--- config.mk ---
export PLATFORM = ihp-sg13g2
export DESIGN_NAME = vram_arbiter
export DESIGN_NICKNAME = d
export VERILOG_FILES = /design/src/rtl/vram_arbiter.sv
export SDC_FILE = /design/constraint.sdc
export NUM_CORES = 1
export LEC_CHECK = 0
export BUFFER_PORTS_ARGS = -buffer_cell sg13g2_buf_2
export CORE_MARGIN = 20
export CORE_UTILIZATION = 55
export DETAILED_ROUTE_END_ITERATION = 8
export GPL_ROUTABILITY_DRIVEN = 0
export PLACE_DENSITY = 0.8
export SLEW_MARGIN = 20
export SYNTH_ARGS = -nofsm -noshare
export SYNTH_HDL_FRONTEND = slang
export SYNTH_SLANG_ARGS = --single-unit
--- constraint.sdc ---
create_clock -name pixelClk -period 1.5 [get_ports pixelClk]
set_input_delay 0.075 -clock pixelClk [delete_from_list [all_inputs] [get_ports pixelClk]]
set_output_delay 0.075 -clock pixelClk [all_outputs]
set_load 0.01 [all_outputs]
--- src/rtl/vram_arbiter.sv ---
// vram_arbiter: single-port video RAM arbiter. Display reads always win and
// return data a fixed three cycles after the request. Pixel writes are queued
// in a small in-order FIFO and drained into cycles the display leaves idle,
// optionally only during vertical blanking.
module vram_arbiter #(
    parameter int ADDR_W     = 15,
    parameter int DATA_W     = 12,
    parameter int FIFO_DEPTH = 4
) (
    input  logic                          pixelClk,
    input  logic                          reset,
    input  logic                          disp_req,
    input  logic [ADDR_W-1:0]             disp_addr,
    output logic                          disp_rvalid,
    output logic [DATA_W-1:0]             disp_rdata,
    input  logic                          wr_valid,
    output logic                          wr_ready,
    input  logic [ADDR_W-1:0]             wr_addr,
    input  logic [DATA_W-1:0]             wr_data,
    input  logic                          blank_only,
    input  logic                          vblank,
    output logic                          ram_en,
    output logic                          ram_we,
    output logic [ADDR_W-1:0]             ram_addr,
    output logic [DATA_W-1:0]             ram_wdata,
    input  logic [DATA_W-1:0]             ram_rdata,
    output logic [$clog2(FIFO_DEPTH):0]   fifo_level,
    output logic                          busy
);

    localparam int PTR_W = $clog2(FIFO_DEPTH);
    localparam int LVL_W = PTR_W + 1;
    localparam logic [LVL_W-1:0] FULL_LVL = LVL_W'(FIFO_DEPTH);

    typedef enum logic [1:0] {
        GNT_IDLE  = 2'd0,
        GNT_DISP  = 2'd1,
        GNT_DRAIN = 2'd2
    } grant_e;

    grant_e grant;
    logic   push;
    logic   pop;

    // FIFO storage: no reset needed, pointers alone define what is valid.
    logic [ADDR_W-1:0] fifo_addr [FIFO_DEPTH];
    logic [DATA_W-1:0] fifo_data [FIFO_DEPTH];

    logic [PTR_W-1:0]  wr_ptr_q,    wr_ptr_d;
    logic [PTR_W-1:0]  rd_ptr_q,    rd_ptr_d;
    logic [LVL_W-1:0]  count_q,     count_d;
    logic              wr_ready_q,  wr_ready_d;
    logic              ram_en_q,    ram_en_d;
    logic              ram_we_q,    ram_we_d;
    logic [ADDR_W-1:0] ram_addr_q,  ram_addr_d;
    logic [DATA_W-1:0] ram_wdata_q, ram_wdata_d;
    logic              rv1_q,       rv1_d;
    logic              rv2_q,       rv2_d;
    logic              rvalid_q,    rvalid_d;
    logic [DATA_W-1:0] rdata_q,     rdata_d;
    logic              busy_q,      busy_d;

    // Grant decision, FIFO bookkeeping and next RAM command for this cycle.
    always_comb begin
        grant       = GNT_IDLE;
        push        = wr_valid & wr_ready_q;
        pop         = 1'b0;
        wr_ptr_d    = wr_ptr_q;
        rd_ptr_d    = rd_ptr_q;
        count_d     = count_q;
        ram_en_d    = 1'b0;
        ram_we_d    = 1'b0;
        ram_addr_d  = ram_addr_q;
        ram_wdata_d = ram_wdata_q;

        if (disp_req) begin
            grant = GNT_DISP;
        end else if ((count_q != '0) && (!blank_only || vblank)) begin
            grant = GNT_DRAIN;
        end

        case (grant)
            GNT_DISP: begin
                ram_en_d   = 1'b1;
                ram_addr_d = disp_addr;
            end
            GNT_DRAIN: begin
                pop         = 1'b1;
                ram_en_d    = 1'b1;
                ram_we_d    = 1'b1;
                ram_addr_d  = fifo_addr[rd_ptr_q];
                ram_wdata_d = fifo_data[rd_ptr_q];
            end
            default: ;
        endcase

        if (push) begin
            wr_ptr_d = wr_ptr_q + 1'b1;
        end
        if (pop) begin
            rd_ptr_d = rd_ptr_q + 1'b1;
        end
        if (push && !pop) begin
            count_d = count_q + 1'b1;
        end else if (pop && !push) begin
            count_d = count_q - 1'b1;
        end

        // Ready comes from the next occupancy so it stays a pure flop output.
        wr_ready_d = (count_d != FULL_LVL);

        // Read return pipeline: access, RAM data, registered output.
        rv1_d    = (grant == GNT_DISP);
        rv2_d    = rv1_q;
        rvalid_d = rv2_q;
        rdata_d  = rv2_q ? ram_rdata : rdata_q;

        busy_d = (count_d != '0) | ram_en_d | rv2_d;
    end

    // Write accepted pixels into the FIFO slot at the write pointer.
    always_ff @(posedge pixelClk) begin
        if (push) begin
            fifo_addr[wr_ptr_q] <= wr_addr;
            fifo_data[wr_ptr_q] <= wr_data;
        end
    end

    // State registers; reset empties the FIFO and cancels returns in flight.
    always_ff @(posedge pixelClk or posedge reset) begin
        if (reset) begin
            wr_ptr_q    <= '0;
            rd_ptr_q    <= '0;
            count_q     <= '0;
            wr_ready_q  <= 1'b0;
            ram_en_q    <= 1'b0;
            ram_we_q    <= 1'b0;
            ram_addr_q  <= '0;
            ram_wdata_q <= '0;
            rv1_q       <= 1'b0;
            rv2_q       <= 1'b0;
            rvalid_q    <= 1'b0;
            rdata_q     <= '0;
            busy_q      <= 1'b0;
        end else begin
            wr_ptr_q    <= wr_ptr_d;
            rd_ptr_q    <= rd_ptr_d;
            count_q     <= count_d;
            wr_ready_q  <= wr_ready_d;
            ram_en_q    <= ram_en_d;
            ram_we_q    <= ram_we_d;
            ram_addr_q  <= ram_addr_d;
            ram_wdata_q <= ram_wdata_d;
            rv1_q       <= rv1_d;
            rv2_q       <= rv2_d;
            rvalid_q    <= rvalid_d;
            rdata_q     <= rdata_d;
            busy_q      <= busy_d;
        end
    end

    assign wr_ready    = wr_ready_q;
    assign ram_en      = ram_en_q;
    assign ram_we      = ram_we_q;
    assign ram_addr    = ram_addr_q;
    assign ram_wdata   = ram_wdata_q;
    assign disp_rvalid = rvalid_q;
    assign disp_rdata  = rdata_q;
    assign fifo_level  = count_q;
    assign busy        = busy_q;

endmodule

--- ihp-sg13g2_excerpts/config.mk ---
# Excerpt of ihp-sg13g2/config.mk
# The design's config.mk overrides what is set with ?=.
export DONT_USE_CELLS += \
sg13g2_lgcp_1 \
sg13g2_sighold \
sg13g2_slgcp_1 \
sg13g2_dfrbp_2
export IO_PLACER_V ?= Metal2
export IO_PLACER_H ?= Metal3
export MIN_ROUTING_LAYER    ?= Metal2
export MAX_ROUTING_LAYER    ?= Metal5
--- ihp-sg13g2_excerpts/tech.lef ---
# Excerpt of ihp-sg13g2/lef/sg13g2_tech.lef
LAYER Metal2
  TYPE ROUTING ;
  DIRECTION VERTICAL ;
  PITCH 0.48 ;
  WIDTH 0.20 ;
END Metal2
LAYER Metal3
  TYPE ROUTING ;
  DIRECTION HORIZONTAL ;
  PITCH 0.42 ;
  WIDTH 0.20 ;
END Metal3
LAYER Metal4
  TYPE ROUTING ;
  DIRECTION VERTICAL ;
  PITCH 0.48 ;
  WIDTH 0.20 ;
END Metal4
LAYER Metal5
  TYPE ROUTING ;
  DIRECTION HORIZONTAL ;
  PITCH 0.42 ;
  WIDTH 0.20 ;
END Metal5
# Excerpt of ihp-sg13g2/lef/sg13g2_stdcell.lef
SITE CoreSite
  CLASS CORE ;
  SIZE 0.48 BY 3.78 ;
END CoreSite
--- ihp-sg13g2_excerpts/setRC.tcl ---
# Excerpt of ihp-sg13g2/setRC.tcl
# Resistance in kohm and capacitance in pF, per um of wire. Final timing uses extracted values instead.
set_layer_rc -layer Metal2 -resistance 2.53519E-03 -capacitance 1.69121E-04
set_layer_rc -layer Metal3 -resistance 1.54329E-03 -capacitance 1.82832E-04
set_layer_rc -layer Metal4 -resistance 6.31424E-04 -capacitance 1.66454E-04
set_layer_rc -layer Metal5 -resistance 6.84051E-04 -capacitance 8.57431E-05
set_wire_rc -signal -resistance 2.07259E-03 -capacitance 1.73072E-04
set_wire_rc -clock -resistance 2.48603E-03 -capacitance 1.44812E-04
--- ihp-sg13g2_excerpts/cells.lib ---
/* Parts of the Liberty data used for synthesis and timing (excerpt, values as in the source). It
   holds, for a selection of cell families, the type with the most total area after synthesis (run
   1). Some cells of the worst setup path after layout (run 1) are included. Delay tables are given
   for some arcs of that path. Other cells, attributes and tables are omitted. */
/* ihp-sg13g2/lib/sg13g2_stdcell_typ_1p20V_25C.lib */
library (sg13g2_stdcell_typ_1p20V_25C) {
  delay_model : table_lookup;
  capacitive_load_unit (1,pf);
  leakage_power_unit : "1pW";
  time_unit : "1ns";
  voltage_unit : "1V";
  nom_temperature : 25;
  nom_voltage : 1.2;
  operating_conditions (sg13g2_stdcell_typ_1p20V_25C) {
    process : 1;
    temperature : 25;
    voltage : 1.2;
  }
  lu_table_template (TIMING_DELAY_7x7ds1) {
    variable_1 : input_net_transition;
    variable_2 : total_output_net_capacitance;
  }
  cell (sg13g2_a21oi_1) {
    area : 9.072;
    cell_leakage_power : 114.477;
    pin (Y) {
      direction : "output";
      function : "!((A1*A2)+B1)";
    }
    pin (A1) {
      direction : "input";
      capacitance : 0.00301392;
    }
    pin (A2) {
      direction : "input";
      capacitance : 0.00304949;
    }
    pin (B1) {
      direction : "input";
      capacitance : 0.00287829;
    }
  }
  cell (sg13g2_buf_1) {
    area : 7.2576;
    pin (X) {
      direction : "output";
      function : "A";
      timing () {
        related_pin : "A";
        timing_sense : positive_unate;
        timing_type : combinational;
        cell_rise (TIMING_DELAY_7x7ds1) {
          index_1 ("0.0186, 0.0966, 0.174, 0.3294, 0.6408, 1.263, 2.5074");
          index_2 ("0.001, 0.0234, 0.039, 0.0648, 0.108, 0.18, 0.3");
          values ( \
            "0.0497009, 0.115315, 0.158891, 0.230819, 0.350969, 0.551218, 0.884669", \
            "0.0829743, 0.149228, 0.192875, 0.26469, 0.385024, 0.585176, 0.91895", \
            "0.103788, 0.170779, 0.214343, 0.286279, 0.406452, 0.606907, 0.940268", \
            "0.132908, 0.202704, 0.246186, 0.317797, 0.437829, 0.63809, 0.971759", \
            "0.172056, 0.249008, 0.292117, 0.363637, 0.483223, 0.683356, 1.01661", \
            "0.224761, 0.315172, 0.358203, 0.429152, 0.5489, 0.747993, 1.08054", \
            "0.295565, 0.406667, 0.45348, 0.525325, 0.64542, 0.845755, 1.1786" \
          );
        }
      }
    }
    pin (A) {
      direction : "input";
      capacitance : 0.00226339;
    }
  }
  cell (sg13g2_dfrbpq_1) {
    area : 48.9888;
    cell_leakage_power : 510.516;
    pin (Q) {
      direction : "output";
      function : "IQ";
      timing () {
        related_pin : "CLK";
        timing_sense : non_unate;
        timing_type : rising_edge;
        cell_rise (TIMING_DELAY_7x7ds1) {
          index_1 ("0.0186, 0.0966, 0.174, 0.3294, 0.6408, 1.263, 2.5074");
          index_2 ("0.001, 0.0234, 0.039, 0.0648, 0.108, 0.18, 0.3");
          values ( \
            "0.156312, 0.221556, 0.264872, 0.336742, 0.456284, 0.655461, 0.98727", \
            "0.193883, 0.259702, 0.303134, 0.374646, 0.494267, 0.693571, 1.02603", \
            "0.219552, 0.28525, 0.328671, 0.400172, 0.519756, 0.718981, 1.05283", \
            "0.258003, 0.323679, 0.367198, 0.438686, 0.558207, 0.75734, 1.0894", \
            "0.313349, 0.378983, 0.422406, 0.494019, 0.613563, 0.812697, 1.14462", \
            "0.389671, 0.455303, 0.498808, 0.570266, 0.689911, 0.889149, 1.22102", \
            "0.492522, 0.55849, 0.601935, 0.673454, 0.793027, 0.992345, 1.32417" \
          );
        }
      }
    }
    pin (CLK) {
      direction : "input";
      capacitance : 0.00276968;
    }
    pin (D) {
      direction : "input";
      capacitance : 0.00141962;
    }
    pin (RESET_B) {
      direction : "input";
      capacitance : 0.00508666;
    }
    ff (IQ,IQN) {
      clear : "RESET_B'";
      clocked_on : "CLK";
      next_state : "D";
    }
  }
  cell (sg13g2_mux2_1) {
    area : 18.144;
    cell_leakage_power : 246.339;
    pin (X) {
      direction : "output";
      function : "(!S*A0)+(S*A1)";
    }
    pin (A0) {
      direction : "input";
      capacitance : 0.00278055;
    }
    pin (A1) {
      direction : "input";
      capacitance : 0.00288461;
    }
    pin (S) {
      direction : "input";
      capacitance : 0.00505031;
    }
  }
  cell (sg13g2_nor2_1) {
    area : 7.2576;
    pin (Y) {
      direction : "output";
      function : "!(A+B)";
      timing () {
        related_pin : "B";
        timing_sense : negative_unate;
        timing_type : combinational;
        cell_rise (TIMING_DELAY_7x7ds1) {
          index_1 ("0.0186, 0.0966, 0.174, 0.3294, 0.6408, 1.263, 2.5074");
          index_2 ("0.001, 0.0234, 0.039, 0.0648, 0.108, 0.18, 0.3");
          values ( \
            "0.0354437, 0.167884, 0.257977, 0.406183, 0.654438, 1.06774, 1.75696", \
            "0.0583183, 0.203188, 0.293381, 0.442158, 0.690831, 1.10461, 1.79402", \
            "0.0706742, 0.236449, 0.327929, 0.476635, 0.725244, 1.14, 1.82824", \
            "0.0875366, 0.294866, 0.395804, 0.54924, 0.798443, 1.21217, 1.90141", \
            "0.110238, 0.382659, 0.507416, 0.682432, 0.944948, 1.36212, 2.05097", \
            "0.139966, 0.503209, 0.664244, 0.885028, 1.19355, 1.64636, 2.34522", \
            "0.178398, 0.659607, 0.878351, 1.16965, 1.5666, 2.11326, 2.89652" \
          );
        }
      }
    }
    pin (A) {
      direction : "input";
      capacitance : 0.00304068;
    }
    pin (B) {
      direction : "input";
      capacitance : 0.00291906;
    }
  }
  cell (sg13g2_o21ai_1) {
    area : 9.072;
    cell_leakage_power : 126.64;
    pin (Y) {
      direction : "output";
      function : "!((A1+A2)*B1)";
    }
    pin (A1) {
      direction : "input";
      capacitance : 0.00337155;
    }
    pin (A2) {
      direction : "input";
      capacitance : 0.0033406;
    }
    pin (B1) {
      direction : "input";
      capacitance : 0.00320963;
    }
  }
}
# After elaboration in Yosys (flattened, before gate mapping)
# Memories as Yosys holds them, arrays and structs flattened. A register that Yosys moved wholly into a read port is not among the register bits.
# Index checks and enable logic that the tools add are counted.
dict set report op_classes {
  reduce_logical 11
  bitwise 3
  n_addsub 4
  muxes 9
  eq_ne 3
}
# op n
set ops {}
lappend ops {{15-bit one-hot mux with 2 select lines} 1}
lappend ops {{3-bit two-way mux} 2}
lappend ops {{3-bit nonzero test} 2}
lappend ops {{2-bit by 1-bit adder with 2-bit output (second input constant)} 2}
lappend ops {{1-bit two-way mux} 4}
lappend ops {{2-bit two-way mux} 2}
lappend ops {{3-bit by 1-bit adder with 3-bit output (second input constant)} 1}
lappend ops {{1-bit logical AND} 3}
lappend ops {{1-bit logical NOT} 3}
lappend ops {{3-bit != test (second input constant)} 1}
lappend ops {{3-bit by 1-bit subtractor with 3-bit output (second input constant)} 1}
lappend ops {{2-bit by 1-bit == test with 1-bit output (second input constant)} 1}
lappend ops {{2-bit == test (second input constant)} 1}
lappend ops {{1-bit OR} 2}
lappend ops {{2-bit nonzero test} 1}
lappend ops {{2-bit OR reduction} 1}
lappend ops {{1-bit AND} 1}
lappend ops {{1-bit logical OR} 1}
dict set report word_totals {
  output_inout_bits 47
  ramBits 108
  register_bits 41
  inputBits 60
  n_memories 2
}
# name words width rd rd_ports_with_merged_regs wr line
set mem_list {}
lappend mem_list {fifo_addr 4 15 1 0 1 46} ;# logic [ADDR_W-1:0] fifo_addr [FIFO_DEPTH];
lappend mem_list {fifo_data 4 12 1 1 1 47} ;# logic [DATA_W-1:0] fifo_data [FIFO_DEPTH];

# Logic depth before layout (Yosys ltp)
# Gate-level depths: netlist (run 1).
dict set report logic_depth {
  ltp_word 13
  depth_mapped 9
  mapped_depth_nobuf 5
}

# Worst setup path before layout (run 1)
# No wires, ideal clock.
dict set report synth_path {
  kind {register -> register}
  start {register wr_ready_q (netlist: wr_ready)}
  end {memory fifo_addr[1][0]}
  setup_ns 0.122
  stages_incl_launch_ff 8
  period_less_slack_ns 1.027
  slack_ns 0.473
  path_buffers 3
  arrival_time_ns 0.905
  path_cell_list {dfrbpq_1 and2_1 buf_2 nand2_1 nor2_1 buf_4 buf_8 mux2_1}
}
dict set report synth_via {
  elab_chain_cells 3
}
# item line
set synth_lines {}
lappend synth_lines {{start, declared} 52} ;# logic wr_ready_q, wr_ready_d;
lappend synth_lines {{start signal, assigned} 149} ;# wr_ready_q <= wr_ready_d;
lappend synth_lines {{1-bit AND} 66} ;# push = wr_valid & wr_ready_q;
lappend synth_lines {{1-bit two-way mux} 123} ;# if (push) begin
lappend synth_lines {{1-bit two-way mux (not written as such)} 124} ;# fifo_addr[wr_ptr_q] <= wr_addr;
lappend synth_lines {{end, declared} 46}
# No other way between the ends.

# Worst setup path in the final report (run 1)
dict set report layout_path {
  start {register wr_ready_q (netlist: wr_ready)}
  end {memory fifo_addr[1][2]}
}
# Same word-level chain as after synthesis.

# Use of the excerpt's cells after synthesis (run 1)
# lib_cell n total_area_um2
set synth_cell_usage {}
lappend synth_cell_usage {dfrbpq_1 161 7887.2}
lappend synth_cell_usage {mux2_1 132 2395.0}
lappend synth_cell_usage {o21ai_1 18 163.3}
lappend synth_cell_usage {a21oi_1 17 154.2}
lappend synth_cell_usage {buf_1 6 43.5}
lappend synth_cell_usage {nor2_1 5 36.3}
lappend synth_cell_usage {{other types (22)} 120 2039.3}
lappend synth_cell_usage {total 459 12718.8}

# Worst setup path after layout (run 1), arc by arc
# Loads are pin plus wire capacitance. Wire resistance can move a delay away from a plain table lookup.
dict set report layout_launch {
  kind {register -> register}
  launch_clk_at_ns 0.3702
}
# lib_cell pins edge_in_out wire_delay_in_ns input_transition_ns fanout load_pF cell_delay_ns t_out_ns
set layout_arcs {}
lappend layout_arcs {dfrbpq_1 CLK->Q rise->rise 0.0000 0.0260 3 0.0175 0.2079 0.5780}
lappend layout_arcs {and2_1 B->X rise->rise 0.0001 0.0788 4 0.0208 0.1559 0.7340}
lappend layout_arcs {nand2_1 B->Y rise->fall 0.0002 0.0945 2 0.0096 0.0995 0.8337}
lappend layout_arcs {nor2_1 B->Y fall->rise 0.0001 0.0758 1 0.0041 0.0720 0.9058}
lappend layout_arcs {buf_2 A->X rise->rise 0.0000 0.0615 7 0.0435 0.1417 1.0476}
lappend layout_arcs {buf_1 A->X rise->rise 0.0011 0.0976 8 0.0544 0.2352 1.2839}
lappend layout_arcs {mux2_1 S->X rise->fall 0.0008 0.2259 1 0.0039 0.2119 1.4966}
dict set report layout_path_end {
  arrival_time_ns 1.4966
  required_ns 1.7510
  slack_ns 0.2543
}

==> results.yml, run 1 <==
cts:
  cts_hold_buf: 55
  cts_made_buffers: 49
  cts_htree_levels: 5
  clock-root-buffer: "sg13g2_buf_8"
  post-cts-setup-buffers: 0
  tritoncts: "done"
  count_of_instances_resized_after_the_clock_tree_is_built: 0
  insertion_delay_ns: 0.37
  clock_tree_buf_depth: 3
  clk_transition_reported_paths_ns: 0.03
  clkSinkCount: 161
logic_synthesis:
  dominant_combinational_cell_family_by_area_after_synthesis: "multiplexers"
  synthCells: 459
  ys_warn_count: 1
  synth_top_cell_area_share: 0.620
  synth.top_cells.by_area: "sg13g2_dfrbpq_1, sg13g2_mux2_1, sg13g2_mux4_1, sg13g2_o21ai_1, sg13g2_a21oi_1"
  ys_seq_area_frac: 0.620
  synth_xor_xnor_area_share: 0.00685
  post_synth.cell_area_avg_um2: 27.7
  synth_simple_gate_area_frac: 0.0378
  mappedNetlistArea_mm2: 0.0127
  synth_compound_area_frac: 0.0287
  synth.largest_area_cell: "sg13g2_dfrbpq_1"
  yosys_register_bits: 161
  muxShareOfSynthArea: 0.269
  synth_cell_type_count: 28
worst_setup_path:
  worst_ep_required_time_ns: 1.75
  cp-end-kind: "flop"
  arrival_ns: 1.50
  worst_setup_start_kind: "flop"
  critPathKind: "reg2reg"
  critical_path_peak_fanout: 8
layout:
  post_route_insts_no_fill: 799
  final_nets: 860
  number_of_diodes_added_for_antenna_fixing: 0
  stdcell_area_mm2: 0.0169
  num-fill-cells: 823
  syn2layout_area_growth_pct: 32.7
  post_route_cells_drive_above_1_share: 0.220
sta:
  totalNegativeSetupSlack_ns: 0
  max_slew.worst_pin.slew_ns: 0.352
  slew_limit_headroom: 0.860
  top_achievable_clock_speed_ghz: 0.803
  drv_fanout: 1
  grt_setup_unrepaired: "false"
  worst_clock_skew_ns: 0.00568
  timing.final.max_slew_violations: 0
  total_setup_violations_reported_at_the_end_of_the_flow: 0
  period_share: 0.830
  hold_viol_final: 0
  min_period_ns: 1.25
grt:
  grt-ovfl-total: 0
  grt_util_all_layers: 0.0855
  global_route_wire_length_before_repair_um: 35600
  grt_antenna_before_repair: 0
  grt_start_max_net_pins: 17
  grt_pass1_vias: 5092
routing:
  route.antenna.remaining_nets: 0
  drt-vias-per-instance: 5.71
  vias: 4564
  dr.first_iter.drc_count: 212
  wl_um: 23300
  drc: 0
  avgRoutedWirePerCell_um: 29.1
  first_drt_pass_iteration_count: 4
floorplanning:
  placeableCoreArea_mm2: 0.0224
  die_height_um: 192
  die_width_um: 192
  floorplan.die_area_mm2: 0.0369
  std_cell_rows: 39
  pin_count: 107
  initial_core_utilization: 0.569
  tap_cells: 0
placement:
  buffer_ports.inserted: 106
  place_hpwl_um: 16600
  detailed_place.area_mm2: 0.0145
  placed_cells_incl_taps: 694
run_status:
  outcome: "complete, but fails checks"
  failed_checks: "max-fanout violations"
pwr:
  vdd_drop_max_mv: 9.94
  post_layout_power_mw: 17.9
  cellLeakagePower_nw: 503
  pwr_density_cell_mw_per_mm2: 1060
job:
  timing.max_cap.violations: 0
hold_path:
  hold_class: "in2reg"
-- registers in the layout, summed over array words and instances, names as in the netlist, 2 cells and up --
register,count
fifo_level,3
fifo_data,48
fifo_addr,60
ram_wdata,12
rd_ptr_q,2
disp_rdata,12
wr_ptr_q,2
ram_addr,15
-- metrics by stage --
step                      utilization  hold WS [ns]  worst slack, ns
final                           0.755        0.0137            0.254
after floorplan                     -         0.107            0.289
after global placement          0.647         0.198            0.310
after CTS                       0.755       0.00382            0.224
after detailed placement        0.647         0.198            0.255
after global routing            0.755        0.0144            0.122
-- power by group --
| group | switching, mW | internal, mW |
|---|---|---|
| clock | 1.38 | 3.16 |
| sequential | 0.764 | 8.51 |
| combinational | 1.52 | 2.59 |
| total | 3.66 | 14.3 |
-- path summary, 6_finish.rpt --
path	from	endpoint	slack (ns)	cells after the start
max	wr_ready	fifo_addr[1][2]	0.25	6
min	blank_only	ram_en	0.01	4
max reg2reg	wr_ready	fifo_addr[1][2]	0.25	6
min reg2reg	rv1_q	rv2_q	0.20	0
max in group asynchronous	reset	ram_addr[2]	0.98	4
min in group asynchronous	reset	disp_rdata[3]	0.05	2
-- cell type report --
class,instances,area [um^2],share of cell area
Tie cell,108,784,0.0464
Multi-Input combinational cell,260,4360,0.258
Timing Repair Buffer,215,2300,0.137
Clock inverter,1,5.44,0.000322
Inverter,5,39.9,0.00236
Sequential cell,161,7890,0.467
Clock buffer,49,1500,0.0891
-- cell usage after synthesis --
library cell     instances
sg13g2_buf_1             6
sg13g2_a221oi_1          1
sg13g2_inv_1             4
sg13g2_or4_1             1
sg13g2_mux4_1           27
sg13g2_o21ai_1          18
sg13g2_nand2_1          18
sg13g2_buf_2            15
sg13g2_xnor2_1           5
sg13g2_and2_2            1
sg13g2_tiehi             1
sg13g2_nor2_1            5
sg13g2_buf_16            2
sg13g2_a22oi_1           3
sg13g2_and2_1           16
sg13g2_a21oi_1          17
sg13g2_inv_8             1
sg13g2_mux2_1          132
sg13g2_nand3_1           4
sg13g2_buf_8             3
sg13g2_xor2_1            1
sg13g2_buf_4             6
sg13g2_dfrbpq_1        161
sg13g2_nor3_1            5
sg13g2_nand2b_2          1
sg13g2_nor2b_1           1
sg13g2_or2_1             3
sg13g2_nand2_2           1
-- layout by cell type, fill, tap and decap left out, drive strengths merged --
| cell | instances |
|---|---|
| nand2 | 19 |
| and2 | 17 |
| or2 | 3 |
| dlygate4sd3 | 55 |
| dfrbpq | 161 |
| nor2 | 5 |
| xnor2 | 5 |
| inv | 6 |
| or4 | 1 |
| a21oi | 17 |
| a221oi | 1 |
| xor2 | 1 |
| a22oi | 3 |
| nor3 | 5 |
| nor2b | 1 |
| o21ai | 18 |
| buf | 209 |
| nand3 | 4 |
| mux4 | 27 |
| mux2 | 132 |
| tiehi | 108 |
| nand2b | 1 |
-- kinds of logic after synthesis --
family	Yosys count
compound gates	39
xor+xnor	6
buf+inv	37
flops	161
mux	159
other cells	1
simple gates	56
-- critical path, cell delays in order (launching register included) --
cell             delay, ns
sg13g2_dfrbpq_1       0.21
sg13g2_and2_1         0.16
sg13g2_nand2_1        0.10
sg13g2_nor2_1         0.07
sg13g2_buf_2          0.14
sg13g2_buf_1          0.24
sg13g2_mux2_1         0.21
-- layer usage --
layer	track usage	routed length, um	share of wire
Metal5	0	0	0
Metal4	0.000244	194	0.0083
Metal3	0.125	9680	0.42
Metal2	0.229	13400	0.58
(Power assumes the default switching activity.)
==> run 2, diff against run 1 <==
CORE_UTILIZATION = 51   (was 55)
PLACE_DENSITY = 0.78   (was 0.8)
clock period = 1.1 ns   (was 1.5 ns; I/O delays follow)
==> run 2 against run 1 <==
  * The run still ends with max-fanout violations unresolved
  * Non-clock buffer count up 25
  * Cell area up 2.7%
  * First-iteration DRC count up 5.2%
  * Critical path depth unchanged
  * Clock power up 37%
  * Clock skew up 0.0099 ns
  * Sequential power up 36%
  * Register-to-register slack worse by 0.16 ns
  * Final cell count up 3.1%
==> results.yml, run 2 (synthesis gave the netlist of run 1 again) <==
job:
  timing.max_cap.violations: 0
cts:
  clock_tree_buf_depth: 3
  cts_made_buffers: 49
  cts_htree_levels: 5
  clkSinkCount: 161
  tritoncts: "done"
  clk_transition_reported_paths_ns: 0.02
  insertion_delay_ns: 0.37
  clock-root-buffer: "sg13g2_buf_8"
layout:
  multi_input_gate_area_in_the_final_layout_mm2: 0.00439
  syn2layout_area_growth_pct: 36.3
  post_route_cells_drive_above_1_share: 0.244
  final_cell_mix: "sg13g2_dfrbpq_1, sg13g2_mux2_1, sg13g2_buf_2"
  flip_flop_count_of_the_largest_register_all_copies_and_words_added: 60
  top_register: "fifo_addr"
  layout.cells.most_common: "sg13g2_dfrbpq_1"
  number_of_diodes_added_for_antenna_fixing: 0
  register_area_mm2: 0.00789
  final_nets: 885
  num-fill-cells: 982
  stdcell_area_mm2: 0.0173
grt:
  grt-ovfl-total: 0
  grt_pass1_vias: 5125
  grt_util_all_layers: 0.0822
  grt_antenna_before_repair: 0
  grt_start_max_net_pins: 17
  global_route_wire_length_before_repair_um: 36700
floorplanning:
  initial_core_utilization: 0.521
  std_cell_rows: 41
  pin_count: 107
  floorplan.die_area_mm2: 0.0392
  tap_cells: 0
  placeableCoreArea_mm2: 0.0244
  die_width_um: 198
  die_height_um: 198
worst_setup_path:
  critical_path_peak_fanout: 6
  critPathKind: "reg2reg"
  worstPathCellList: "nand2_2, nor3_2, buf_2, buf_1, buf_2, mux2_1"
  ff2ff_setup_slack_ns: 0.09
  worst_setup_start_kind: "flop"
  crit_path_frequent_cell: "sg13g2_buf_2"
  cp_num_buf_inv: 3
  worst_path_dominant_cell_family: "buffers and inverters"
  arrival_ns: 1.26
  worst_ep_required_time_ns: 1.35
  crit_path_top_delay_cell: "sg13g2_dfrbpq_2"
  cp-end-kind: "flop"
  cpPeakStageDelay_ns: 0.19
routing:
  routed-wl-metal3_um: 10100
  dr.first_iter.drc_count: 223
  wl_um: 23900
  first_drt_pass_iteration_count: 4
  avgRoutedWirePerCell_um: 29.0
  routedLengthmetal2_um: 13500
  drc: 0
  route.antenna.remaining_nets: 0
  drt-vias-per-instance: 5.64
  detailroute.wirelength.metal4_um: 382
  highest_metal_layer_used_by_the_detailed_router: "Metal4"
  vias: 4648
sta:
  hold_viol_final: 0
  worst_clock_skew_ns: 0.0155
  period_share: 0.919
  grt_setup_unrepaired: "false"
  drv_fanout: 1
  max_slew.worst_pin.slew_ns: 0.271
  total_setup_violations_reported_at_the_end_of_the_flow: 0
  min_period_ns: 1.01
  timing.final.max_slew_violations: 0
  slew_limit_headroom: 0.892
  post-route-worst-setup-slack_ns: 0.0896
  top_achievable_clock_speed_ghz: 0.990
run_status:
  failed_checks: "max-fanout violations"
  outcome: "complete, but fails checks"
placement:
  place_hpwl_um: 17200
  preCtsSetupSlack_ns: -0.00224
  detailed_place.area_mm2: 0.0146
  buffer_ports.inserted: 106
pwr:
  vdd_drop_max_mv: 21.8
  pwr_density_cell_mw_per_mm2: 1430
  post_layout_power_mw: 24.8
  cellLeakagePower_nw: 609
hold_path:
  hold_class: "in2reg"
## run 2: changes by cell type in the layout (fill, tap and decap cells not counted), moves of 2 or more
| cell | previous run | this run |
|---|---|---|
| sg13g2_buf_1 | 37 | 44 |
| sg13g2_buf_4 | 4 | 9 |
| sg13g2_buf_8 | 33 | 41 |
| sg13g2_dfrbpq_1 | 161 | 159 |
| sg13g2_dfrbpq_2 | 0 | 2 |
| sg13g2_dlygate4sd3_1 | 55 | 58 |
| sg13g2_nor2_1 | 5 | 3 |
| sg13g2_nor2_2 | 0 | 2 |
| sg13g2_nor3_1 | 5 | 2 |
| sg13g2_nor3_2 | 0 | 3 |
## run 2: worst min-delay path, cell delays in order
cell             delay [ns]
sg13g2_buf_2           0.06
sg13g2_nand2b_2        0.12
sg13g2_nand2_1         0.08
sg13g2_o21ai_1         0.11
## run 2: worst paths after layout
kind,startpoint,endpoint,cells after the start
max in group asynchronous,reset,ram_wdata[5],5
worst max-delay path,wr_ready,fifo_data[2][10],6
worst max register to register,wr_ready,fifo_data[2][10],6
worst min register to register,rv1_q,rv2_q,0
worst min-delay path,vblank,ram_en,4
min in group asynchronous,reset,fifo_level[2],3
## run 2: layer usage
metal / GRT usage / up-vias
Metal1: - / 2441
Metal2: 0.215 / 2143
Metal3: 0.125 / 64
Metal4: 0 / 0
Metal5: 0 / -
## run 2: metrics by stage
stage | util | std cells | hold slack, ns | setup TNS (ns)
2_1_floorplan | - | 566 | 0.0872 | 0
3_3_place_gp | 0.599 | 697 | 0.203 | 0
3_5_place_dp | 0.599 | 697 | 0.201 | -0.00224
4_1_cts | 0.699 | 804 | -0.0905 | -0.0130
5_1_grt | 0.711 | 824 | 0.0585 | 0
6_report | 0.711 | 824 | 0.0967 | 0
## run 2: layout make-up
cell class / count / area share
clock inverters: 1 / 0.000314
multi-input cells: 260 / 0.253
inverters: 5 / 0.00241
clock buffers: 49 / 0.0868
tie cells: 108 / 0.0452
flip-flops and latches: 161 / 0.455
repair buffers: 240 / 0.157
## run 2: report_power, final
group / internal [mW] / switching [mW] / total (mW)
combinational: 3.81 / 2.19 / 6.00
clock: 4.31 / 1.91 / 6.22
sequential: 11.6 / 1.02 / 12.6
total: 19.7 / 5.12 / 24.8
## run 2: repair_timing
item | in CTS | in global routing
gates resized for setup | 2 | 19
hold buffers | 57 | 1
setup endpoints to repair | 11 | 116
setup buffers | 0 | 19
endpoints found under the hold margin | 142 | 4
pin swaps | 0 | 3
==> run 3, diff against run 2 <==
CORE_UTILIZATION = 52   (was 51)
CTS_BUF_LIST = sg13g2_buf_8   (was not set)
PLACE_DENSITY = 0.79   (was 0.78)
==> run 3 against run 2 <==
  * The run still ends with max-fanout violations unresolved
  * Clock power fell by 20%
  * Cell area fell by 2.9%
  * Via count fell by 1.4%
  * Non-clock buffer count fell by 20
  * Sequential power barely moved
  * Final cell count fell by 2.4%
  * First-iteration DRC count rose by 24%
  * Routed wire length rose by 2.7%
  * Count of clock-buffer cells in the layout did not move
  * Critical path type unchanged
  * Largest cell class unchanged
==> results.yml, run 3 (synthesis gave the netlist of run 1 again) <==
layout:
  post_route_insts_no_fill: 804
  flip_flop_count_of_the_largest_register_all_copies_and_words_added: 60
  final_nets: 865
  post_route_cells_drive_above_1_share: 0.262
  top_register: "fifo_addr"
  num-fill-cells: 948
  postLayoutCoreUtil: 0.714
  number_of_diodes_added_for_antenna_fixing: 0
  layout.cells.most_common: "sg13g2_dfrbpq_1"
  syn2layout_area_growth_pct: 32.4
  final_cell_mix: "sg13g2_dfrbpq_1, sg13g2_mux2_1, sg13g2_buf_2"
worst_setup_path:
  critPathKind: "reg2reg"
  r2r_cells: 6
  timing.rr.start: "wr_ready"
  worst_r2r_endpoint: "fifo_addr[0][6]"
  arrival_ns: 1.23
  crit_path_top_delay_cell: "sg13g2_dfrbpq_2"
  worst_ep_required_time_ns: 1.29
  cpPeakStageDelay_ns: 0.19
  cp-end-kind: "flop"
  critical_path_peak_fanout: 8
  worst_setup_start_kind: "flop"
  ff2ff_setup_slack_ns: 0.06
  worstPathCellList: "nand2_2, buf_1, nor3_2, buf_2, buf_8, mux2_1"
  setup.worst_path.start: "wr_ready"
grt:
  global_route_wire_length_before_repair_um: 37300
  grtUsagemetal3: 0.122
  grt.metal2_usage: 0.232
  fraction_of_metal4_tracks_used_by_global_routing: 0.000918
  grt-ovfl-total: 0
  grt_start_max_net_pins: 17
  grt.busiest_layer: "Metal2"
  grt_pass1_vias: 4996
  grt_util_all_layers: 0.0854
  grt_antenna_before_repair: 0
routing:
  route.antenna.remaining_nets: 0
  wl_um: 24600
  dr.first_iter.drc_count: 277
  avgRoutedWirePerCell_um: 30.6
  vias: 4582
  drc: 0
  drt-vias-per-instance: 5.70
  first_drt_pass_iteration_count: 4
pwr:
  cellLeakagePower_nw: 577
  p_switching_mw: 4.97
  vdd_drop_max_mv: 25.3
  power.share.switching: 0.210
  power.clock.fraction: 0.211
  seqPwrFrac: 0.533
  pwr_density_cell_mw_per_mm2: 1410
  combPwrFrac: 0.256
  intPower_mw: 18.7
cts:
  clkSinkCount: 161
  cts_htree_levels: 5
  clk_transition_reported_paths_ns: 0.03
  clock_tree_buf_depth: 3
  tritoncts: "done"
  clock-root-buffer: "sg13g2_buf_8"
  insertion_delay_ns: 0.31
  cts_made_buffers: 49
sta:
  period_share: 0.946
  hold_viol_final: 0
  worst_clock_skew_ns: 0.00739
  max_slew.worst_pin.slew_ns: 0.269
  min_period_ns: 1.04
  total_setup_violations_reported_at_the_end_of_the_flow: 0
  drv_fanout: 1
  top_achievable_clock_speed_ghz: 0.961
  slew_limit_headroom: 0.893
  timing.final.max_slew_violations: 0
  post-route-worst-setup-slack_ns: 0.0589
floorplanning:
  std_cell_rows: 40
  placeableCoreArea_mm2: 0.0236
  die_width_um: 196
  initial_core_utilization: 0.539
  die_height_um: 196
  pin_count: 107
  floorplan.die_area_mm2: 0.0386
  tap_cells: 0
run_status:
  outcome: "complete, but fails checks"
  failed_checks: "max-fanout violations"
hold_path:
  hold_path.startpoint: "disp_addr[3]"
  hold-path-cell-count: 4
  hold_path_end: "ram_addr[3]"
  hold_class: "in2reg"
placement:
  place_hpwl_um: 17400
  placed_cells_incl_taps: 703
  preCtsSetupSlack_ns: 0.0116
  buffer_ports.inserted: 106
job:
  timing.max_cap.violations: 0
==> run 3: cell types whose count changed in the layout (fill, tap and decap cells not counted) <==
cell / previous run / this run
sg13g2_nor3_2: 3 / 2
sg13g2_buf_2: 120 / 126
sg13g2_dfrbpq_1: 159 / 160
sg13g2_a21oi_1: 17 / 16
sg13g2_a21oi_2: 0 / 1
sg13g2_buf_1: 44 / 25
sg13g2_buf_8: 41 / 67
sg13g2_dlygate4sd3_1: 58 / 46
sg13g2_dfrbpq_2: 2 / 1
sg13g2_buf_4: 9 / 5
sg13g2_nor3_1: 2 / 3
sg13g2_buf_16: 17 / 0
==> run 3: area by class of cell <==
class	instances	area (um^2)	share of cell area
inverter	5	41.7	0.00248
tie	108	784	0.0466
timing repair buffer	220	2570	0.153
sequential	161	7890	0.469
clock inverter	1	5.44	0.000323
multi-input combinational	260	4390	0.261
clock buffer	49	1160	0.0686
==> run 3: worst max-delay path: cells and delay by family, from the launching register on <==
family,cells,cell delay [ns]
buf+inv,3,0.35
flops,1,0.19
mux,1,0.16
simple gates,2,0.20
==> run 3: layer usage <==
layer / share of wire / wire length, um
Metal5: 0 / 0
Metal4: 0.016 / 382
Metal3: 0.40 / 9840
Metal2: 0.58 / 14400
==> run 3: repair_timing <==
| item | CTS | global route |
|---|---|---|
| setup endpoints to repair | 21 | 71 |
| hold endpoints to repair | 126 | 5 |
| hold buffers | 44 | 2 |
| gates resized for setup | 2 | 15 |
| pin swaps | 0 | 6 |
| setup buffers | 1 | 5 |
==> run 3: power by group through the flow <==
stage / registers, mW / clock network (mW) / logic, mW
global route: 12.8 / 5.31 / 6.49
floorplan: 12.4 / 0 / 4.18
detailed placement: 12.7 / 0 / 5.81
CTS: 12.6 / 5.03 / 5.96
global placement: 12.5 / 0 / 5.66
finish: 12.6 / 5.00 / 6.06
==> run 3: how the worst max path moves through the flow <==
stage,slack (ns),end,cells after the start
2_1_floorplan,0.07,fifo_addr[1][0],7
3_3_place_gp,0.05,fifo_addr[3][7],6
3_5_place_dp,0.01,fifo_addr[3][10],6
4_1_cts,-0.004,fifo_addr[1][13],6
5_1_grt,-0.02,fifo_addr[0][3],6
6_report,0.06,fifo_addr[0][6],6
==> run 3: per-stage QoR <==
step / instance area [um^2] / hold WS [ns] / setup TNS, ns / power, mW
final: 16800 / 0.0201 / 0 / 23.7
after global routing: 16800 / 0.0103 / -0.112 / 24.6
after CTS: 16700 / -0.0327 / -0.00443 / 23.6
after detailed placement: 14800 / 0.201 / 0 / 18.5
after global placement: 14800 / 0.198 / 0 / 18.2
after floorplan: 13500 / 0.0872 / 0 / 16.5
